==> config.mk <==
export PLATFORM = ihp-sg13g2
export DESIGN_NAME = seg_scan_ctrl
export DESIGN_NICKNAME = d
export VERILOG_FILES = /design/src/rtl/seg_pkg.sv /design/src/rtl/refresh_prescaler.sv /design/src/rtl/seg_scan_ctrl.sv
export SDC_FILE = /design/constraint.sdc
export NUM_CORES = 1
export LEC_CHECK = 0
export BUFFER_PORTS_ARGS = -buffer_cell sg13g2_buf_4
export CORE_MARGIN = 24
export CORE_UTILIZATION = 45
export CTS_CLUSTER_DIAMETER = 40
export DETAILED_ROUTE_END_ITERATION = 6
export PLACE_DENSITY = 0.65
export SLEW_MARGIN = 20
export SYNTH_ARGS = -nofsm -noshare
export SYNTH_HDL_FRONTEND = slang
export SYNTH_SLANG_ARGS = --single-unit
==> constraint.sdc <==
create_clock -name clk -period 4.6 [get_ports clk]
set_input_delay 0.69 -clock clk [delete_from_list [all_inputs] [get_ports clk]]
set_output_delay 0.69 -clock clk [all_outputs]
set_load 0.01 [all_outputs]
==> src/rtl/seg_pkg.sv <==
// Shared definitions for the 7-segment scan controller: blank code, scan FSM
// states and the slot-length helper.
package seg_pkg;

   localparam logic [3:0] BLANK_CODE = 4'hF;

   typedef enum logic [1:0] {
      IDLE,
      GUARD,
      DRIVE
   } scan_state_t;

   function automatic int ticks_per_slot(input int clk_hz, input int refresh_hz);
      return clk_hz / refresh_hz;
   endfunction

endpackage

==> src/rtl/refresh_prescaler.sv <==
// Clearable modulo-TICKS slot counter. guard_end marks the last guard cycle of a
// slot, tick marks the last cycle of the slot.
module refresh_prescaler
   import seg_pkg::*;
#(
   parameter int TICKS        = 10,
   parameter int GUARD_CYCLES = 2
) (
   input  logic clk,
   input  logic rst,
   input  logic clr,
   output logic tick,
   output logic guard_end
);

   localparam int CW = (TICKS > 1) ? $clog2(TICKS) : 1;
   localparam logic [CW-1:0] LAST_CNT  = CW'(TICKS - 1);
   localparam logic [CW-1:0] GUARD_CNT = CW'(GUARD_CYCLES - 1);

   logic [CW-1:0] cnt_reg;

   always_ff @(posedge clk or posedge rst) begin
      if (rst) begin
         cnt_reg <= '0;
      end else if (clr || (cnt_reg == LAST_CNT)) begin
         cnt_reg <= '0;
      end else begin
         cnt_reg <= cnt_reg + 1'b1;
      end
   end

   assign tick      = (cnt_reg == LAST_CNT);
   assign guard_end = (cnt_reg == GUARD_CNT);

endmodule

==> src/rtl/seg_scan_ctrl.sv <==
// Time-multiplexed scan controller for an N-digit common-anode 7-segment display
// with tear-free (frame-boundary) value updates and leading-zero blanking.
module seg_scan_ctrl
   import seg_pkg::*;
#(
   parameter int N_DIGITS     = 4,
   parameter int CLK_HZ       = 100_000_000,
   parameter int REFRESH_HZ   = 1_000,
   parameter int GUARD_CYCLES = 16
) (
   input  logic                  clk,
   input  logic                  rst,
   input  logic                  enable,
   input  logic                  load,
   input  logic [4*N_DIGITS-1:0] digits_in,
   input  logic [N_DIGITS-1:0]   dp_in,
   input  logic                  blank_lz,
   output logic [3:0]            bcd_out,
   output logic                  dp_out,
   output logic [N_DIGITS-1:0]   an_n,
   output logic                  frame_done
);

   localparam int TICKS = ticks_per_slot(CLK_HZ, REFRESH_HZ);
   localparam int IW    = (N_DIGITS > 1) ? $clog2(N_DIGITS) : 1;
   localparam logic [IW-1:0] LAST_IDX = IW'(N_DIGITS - 1);

   if ((TICKS < GUARD_CYCLES + 2) || (N_DIGITS < 1)) begin : g_bad_params
      $fatal(1, "seg_scan_ctrl: need TICKS >= GUARD_CYCLES+2 and N_DIGITS >= 1");
   end

   scan_state_t             state_reg, state_next;
   logic [IW-1:0]           idx_reg, idx_next;
   logic [4*N_DIGITS-1:0]   disp_reg, pend_reg;
   logic [N_DIGITS-1:0]     disp_dp_reg, pend_dp_reg;
   logic                    pend_flag_reg;
   logic [N_DIGITS-1:0]     an_n_reg, an_n_next;
   logic [3:0]              bcd_reg, bcd_next;
   logic                    dp_reg, dp_next;
   logic                    frame_done_reg;
   logic                    frame_end;
   logic                    presc_clr;
   logic                    tick;
   logic                    guard_end;
   logic [N_DIGITS-1:0]     zero_above;
   logic                    zero_run;
   logic [3:0]              digit_code [N_DIGITS];

   refresh_prescaler #(
      .TICKS       (TICKS),
      .GUARD_CYCLES(GUARD_CYCLES)
   ) u_prescaler (
      .clk      (clk),
      .rst      (rst),
      .clr      (presc_clr),
      .tick     (tick),
      .guard_end(guard_end)
   );

   // zero_above[i]: digit i and every more-significant digit are zero
   always_comb begin
      zero_run   = 1'b1;
      zero_above = '0;
      for (int i = N_DIGITS - 1; i >= 0; i--) begin
         zero_run      = zero_run && (disp_reg[4*i +: 4] == 4'd0);
         zero_above[i] = zero_run;
      end
   end

   for (genvar gi = 0; gi < N_DIGITS; gi++) begin : g_digit
      logic [3:0] nib;
      assign nib = disp_reg[4*gi +: 4];
      if (gi == 0) begin : g_lsd
         assign digit_code[gi] = (nib > 4'd9) ? BLANK_CODE : nib;
      end else begin : g_upper
         assign digit_code[gi] = ((nib > 4'd9) || (blank_lz && zero_above[gi])) ? BLANK_CODE : nib;
      end
   end

   always_comb begin
      state_next = state_reg;
      idx_next   = idx_reg;
      presc_clr  = 1'b0;
      frame_end  = 1'b0;
      case (state_reg)
         IDLE: begin
            presc_clr = 1'b1;
            if (enable) begin
               state_next = GUARD;
               idx_next   = '0;
            end
         end
         GUARD: begin
            if (guard_end) state_next = DRIVE;
         end
         DRIVE: begin
            if (tick) begin
               state_next = GUARD;
               frame_end  = (idx_reg == LAST_IDX);
               idx_next   = (idx_reg == LAST_IDX) ? '0 : idx_reg + 1'b1;
            end
         end
         default: state_next = IDLE;
      endcase
      // Dropping enable abandons any partial slot and darkens the display
      if (!enable) begin
         state_next = IDLE;
         idx_next   = '0;
         presc_clr  = 1'b1;
         frame_end  = 1'b0;
      end

      an_n_next = '1;
      bcd_next  = BLANK_CODE;
      dp_next   = 1'b1;
      if (state_next == DRIVE) begin
         an_n_next[idx_next] = 1'b0;
         bcd_next            = digit_code[idx_next];
         dp_next             = ~disp_dp_reg[idx_next];
      end
   end

   always_ff @(posedge clk or posedge rst) begin
      if (rst) begin
         state_reg      <= IDLE;
         idx_reg        <= '0;
         an_n_reg       <= '1;
         bcd_reg        <= BLANK_CODE;
         dp_reg         <= 1'b1;
         frame_done_reg <= 1'b0;
         disp_reg       <= '0;
         disp_dp_reg    <= '0;
         pend_reg       <= '0;
         pend_dp_reg    <= '0;
         pend_flag_reg  <= 1'b0;
      end else begin
         state_reg      <= state_next;
         idx_reg        <= idx_next;
         an_n_reg       <= an_n_next;
         bcd_reg        <= bcd_next;
         dp_reg         <= dp_next;
         frame_done_reg <= frame_end;

         // While dark there is nothing to tear, so updates land immediately
         if ((state_reg == IDLE) || frame_end) begin
            if (load) begin
               disp_reg    <= digits_in;
               disp_dp_reg <= dp_in;
            end else if (pend_flag_reg) begin
               disp_reg    <= pend_reg;
               disp_dp_reg <= pend_dp_reg;
            end
            pend_flag_reg <= 1'b0;
         end else if (load) begin
            pend_reg      <= digits_in;
            pend_dp_reg   <= dp_in;
            pend_flag_reg <= 1'b1;
         end
      end
   end

   assign an_n       = an_n_reg;
   assign bcd_out    = bcd_reg;
   assign dp_out     = dp_reg;
   assign frame_done = frame_done_reg;

endmodule

After elaboration in Yosys (flattened, before gate mapping)
Cells that the tools add are included.
W data, S select, Z words.
- output and inout bits: 10
- word-level logic and storage cells: 84
- input port bits: 25
- register bits after elaboration: 72
- add/subtract/negate cells: 2
- reductions and logical operators: 19
- equal/unequal tests: 6
- $lt $le $gt $ge: 7
- bitwise gates (word level): 4
- muxes and demuxes: 34
- operator list (cell ; count):
    $mux W4 ; 10
    $mux W16 ; 2
    $add A17 B1 Y17 const B ; 1
    $eq A17 B17 Y1 const B ; 1
    $eq A17 B4 Y1 const B ; 1
    $mux W17 ; 1
    $gt A4 B4 Y1 const B ; 4
    $logic_not A4 Y1 ; 3
    $mux W2 ; 6
    $mux W1 ; 10
    $bmux W4 S2 ; 1
    $eq A2 B2 Y1 const B ; 3
    $logic_and A1 B1 Y1 ; 6
    $pmux W2 S3 ; 1
    $logic_or A1 B1 Y1 ; 5
    $not A4 Y4 ; 1
    $pmux W2 S2 ; 1
    $reduce_and A2 Y1 ; 2
    $reduce_bool A2 Y1 ; 2
    $ge A3 B3 Y1 const B ; 1
    $lt A2 B3 Y1 const B ; 1
    $not A2 Y3 ; 1
    $add A2 B1 Y2 const B ; 1
    $bmux W1 S2 ; 1
    5 further kinds ; 6

Logic depth before layout (Yosys ltp)
- depth after elaboration: 11
- depth in mapped cells: 8
- depth with buffers taken out: 6

Cells and area by module
From an unflattened synthesis, not the netlist that was laid out.
- cell total of the unflattened synthesis: 364
- area, all modules: 6562.4 um^2
- modules (own cells, without submodules) (module ; cells an instance ; area an instance (um^2) ; sequential area each (um^2) ; times used):
    seg_scan_ctrl ; 275 ; 4967.5 ; 2694.4 ; 1
    refresh_prescaler ; 89 ; 1594.9 ; 832.8 ; 1

Worst setup path after synthesis
OpenSTA, ideal clock, no wires.
- path type: input port to flip-flop
- start: input port enable
- end: register pend_dp_reg[0]
- required time: 4.478 ns
- cell stages on the path: 6
- arrival: 1.427 ns
- setup time: 0.122 ns
- slack: 3.051 ns
- buffers on the path: 1
- path through: and3_1 nand4_1 a21oi_1 nand2b_1 buf_2 mux2_1
- longest elaborated chain between the ends: 4
- ends and longest elaborated chain (element ; line ; RTL):
    from (decl) ; seg_scan_ctrl.sv:13 ; input logic enable,
    $mux W1 ; seg_scan_ctrl.sv:106 ; if (!enable) begin
    $logic_or A1 B1 Y1 ; seg_scan_ctrl.sv:145 ; if ((state_reg == IDLE) || frame_end) begin
    $not A1 Y1 (no source line) ; - ;
    $reduce_and A2 Y1 (no source line) ; - ;
    to (signal assigned) ; seg_scan_ctrl.sv:156 ; pend_dp_reg <= dp_in;
    to (decl) ; seg_scan_ctrl.sv:35 ; logic [N_DIGITS-1:0] disp_dp_reg, pend_dp_reg;
No other way between the ends.
A chain may end at the register's enable or synchronous reset.

Final worst setup path
- start: register u_prescaler.cnt_reg[0]
- end: register pend_reg[10]
- longest elaborated chain between the ends: 7
- ends and longest elaborated chain (element ; line ; RTL):
    from (decl) ; refresh_prescaler.sv:20 ; logic [CW-1:0] cnt_reg;
    from (signal assigned) ; refresh_prescaler.sv:28 ; cnt_reg <= cnt_reg + 1'b1;
    $eq A17 B17 Y1 ; refresh_prescaler.sv:32 ; assign tick = (cnt_reg == LAST_CNT);
    $mux W1 ; seg_scan_ctrl.sv:97 ; if (tick) begin
    $mux W1 ; seg_scan_ctrl.sv:85 ; case (state_reg)
    $mux W1 ; seg_scan_ctrl.sv:106 ;
    $logic_or A1 B1 Y1 ; seg_scan_ctrl.sv:145 ;
    $not A1 Y1 (no source line) ; - ;
    $reduce_and A2 Y1 (no source line) ; - ;
    to (signal assigned) ; seg_scan_ctrl.sv:155 ; pend_reg <= digits_in;
    to (decl) ; seg_scan_ctrl.sv:34 ; logic [4*N_DIGITS-1:0] disp_reg, pend_reg;
No other way between the ends.

==> impl_results.md <==
* Clk buf depth at 2
* ANT nets after route at 0
* Worst-Skew Late Latency at 0.33 ns
* Syn nets at 335
* Max-fanout violation count at 1
* Hold wc startpoint: pend_reg[13]$_DFFE_PP0P_
* Min Tclk post-route at 2.059 ns
* Core area at 0.01339 mm2
* Port Buffers at 34
* Post-synthesis compound-gate area fraction at 4.855%
* Clk_skew at 0.008135 ns
* DIE WIDTH at 166.4 um
* Die Ht at 166.4 um
* Critical-path cell list: and4_1, and4_1, nand4_1, a21oi_1, nand2b_1, buf_1, buf_1, mux2_1
* Crit-path max FO at 8
* RSZ-0062 raised after global routing: false
* Most common cell after layout, fill and taps aside: dfrbpq_1
* R2R Path Start: u_prescaler.cnt_reg[0]$_DFF_PP0_
* CTS Sinks at 72
* CTS tree: done
* Slew @ Worst Pin at 0.4124 ns
* Slowest stage cell, crit path: and4_1
* Post-Route Setup TNS at 0 ns
* Final WL at 9.587 mm
* Number of max-cap violations at 0
* Gr ovfl total at 0
* # diodes at 0
* Pwr Density at 204.7 mW/mm2
* Vias at 2,354
* FP Rows at 30
* Hold_buf cts at 0
* Root Buffer: buf_4
* Largest net degree at the start of global routing at 17
* Maximum vdd drop at 0.003381 V
* Number of antenna violations at the first check in global routing at 0
* Outcome: complete, but fails checks
* Fill count at 730
* Largest family of logic cells by synthesized area: multiplexers
* Final std cells w/o fill at 380
* FF-to-FF path depth at 8
* Cell taking the most area after synthesis: dfrbpq_1
* Largest cells by area after synthesis: dfrbpq_1 (56%), mux2_1 (18%), nor2_1 (3.4%)
* GRT Metal3 Usage at 8.213%
* Critical path class: flip-flop to flip-flop
* Sequential share of the synthesized area at 55.88%
* Flip-flop count of the largest register after layout at 17
* CP Launch Type: flip-flop
* Simple-gate area share of the yosys netlist at 15.18%
* Min-Delay Endpoint: pend_reg[13]$_DFFE_PP0P_
* Final Hold Viols at 0
* First-pass DRT Iterations at 4
* Critical Path AT at 2.27 ns
* CTS H-tree depth at 4
* First-pass GRT wire length at 15.32 mm
* Mux cell area share after synthesis at 17.53%
* Gp weighted congestion at 0.4942
* # IOs at 35
* XOR/XNOR Fraction of Synth Area at 3.909%
* Mean Syn Cell Area at 20.36 um2
* Initial DRC Count at 88
* CTS clock-pin slew for the worst setup and hold paths at 0.03 ns
* RR Endpoint: pend_reg[10]$_DFFE_PP0P_
* Setup Fix Bufs, Post-CTS at 0
* Remaining DRCs at 0
* WHS Path Cells at 1
* GRT Metal4 Usage at 0%
* Slew Limit Headroom at 83.55%
* Die area at 0.02770 mm2
* FMAX at 485.8 MHz
* Slew Viols, Final at 0
* Number of synthesis warnings at 1
* Cell area after synthesis at 0.006312 mm2
* Violated checks: fanout limit
* Synth cell types at 29
* HPWL after detailed placement at 7.290 mm
* Layout area overhead at 15.75%
* Slowest cell delay on critical path at 0.27 ns
* Reg2reg setup slack at 2.54 ns
* Yosys reg bits at 72
* CTS Buf Count at 17
* Worst hold-check path type: flip-flop to flip-flop
* Final setup viols at 0
* Metal2 Use GR at 11.38%
* Nets at 399
* Routed len/inst at 25.23 um
* Fraction of layout cells with a size suffix above 1 at 13.68%
* Post-synth top area share at 55.88%
* Leak at 0.4239 uW
* WHS at 0.3162 ns
* Worst path required time at 4.81 ns
* # Taps at 0
* Gr usage total at 4.816%
* Period utilisation layout at 44.75%
* Vias in the first global route at 2,473
* CP endpoint kind: flip-flop
* Syn Inst Count at 310
* GR peak layer: Metal2
* Inst Count DP at 355
* CTS resizes at 0
* Vias per cell at 6.195
* Initial Util at 47.14%
* Most frequent cells in the layout: dfrbpq_1 (72), mux2_1 (61), buf_4 (35)
-- cell families (layout without fill, tap and decap cells) --
logic type,after synthesis,count (layout)
AOI/OAI and AO/OA,31,31
xor gates and xnor gates,17,17
buffers and inverters,25,95
DFF,72,72
muxes,61,61
and+or+nand+nor,104,104
-- cells in the mapped netlist, drive strengths merged --
master / instances
dfrbpq: 72
mux2: 61
nor2: 30
nand2: 18
inv: 16
nand3: 13
a21oi: 12
o21ai: 10
buf: 9
xnor2: 9
xor2: 8
nor4: 6
a22oi: 5
nand2b: 5
nand4: 5
and3: 4
or4: 4
a21o: 3
and4: 3
nand3b: 3
nor2b: 3
nor3: 3
or2: 3
and2: 2
or3: 2
a221oi: 1
-- worst max-delay path, delay by kind of cell (launching register included) --
family | cells | cell delay, ns
simple gates | 4 | 0.85
compound gates | 1 | 0.16
flops | 1 | 0.22
mux | 1 | 0.22
buf+inv | 2 | 0.51
-- metrics by stage --
stage          cell area [um2]  utilization, %  total power, uW  worst slack, ns
2_1_floorplan             6312               -             1035            2.448
4_1_cts                   7307           54.57             1507            2.525
6_report                  7307           54.57             1495            2.541
3_5_place_dp              6871           51.31             1070            2.344
5_1_grt                   7307           54.57             1550            2.378
3_3_place_gp              6871           51.31             1067            2.406
-- metal layers --
metal,vias to the layer above,wire (um)
Metal4,0,102
Metal5,-,0
Metal1,1282,-
Metal3,22,4436
Metal2,1050,5049
-- power breakdown --
part           switching (uW)  total, uW  internal [uW]
Sequential               35.0        956            921
Combinational            36.2        105           68.8
Clock                     167        434            267
Total                     239       1500           1260
-- worst max-delay path by stage --
| stage | endpoint | startpoint |
|---|---|---|
| after floorplan | an_n[0]$_DFF_PP1_ | rst |
| after global placement | pend_reg[10]$_DFFE_PP0P_ | enable |
| after detailed placement | pend_reg[9]$_DFFE_PP0P_ | enable |
| after CTS | pend_reg[9]$_DFFE_PP0P_ | u_prescaler.cnt_reg[0]$_DFF_PP0_ |
| after global routing | pend_reg[10]$_DFFE_PP0P_ | u_prescaler.cnt_reg[0]$_DFF_PP0_ |
| final | pend_reg[10]$_DFFE_PP0P_ | u_prescaler.cnt_reg[0]$_DFF_PP0_ |
-- cell type report --
cell class	instances	area [um2]	share of cell area, %
clock buffers	17	391.9	5.364
clock inverters	8	43.55	0.5960
inverters	16	87.09	1.192
multi-input cells	213	2618	35.83
flip-flops and latches	72	3527	48.27
repair buffers	54	638.7	8.741
(Power assumes the default switching activity.)
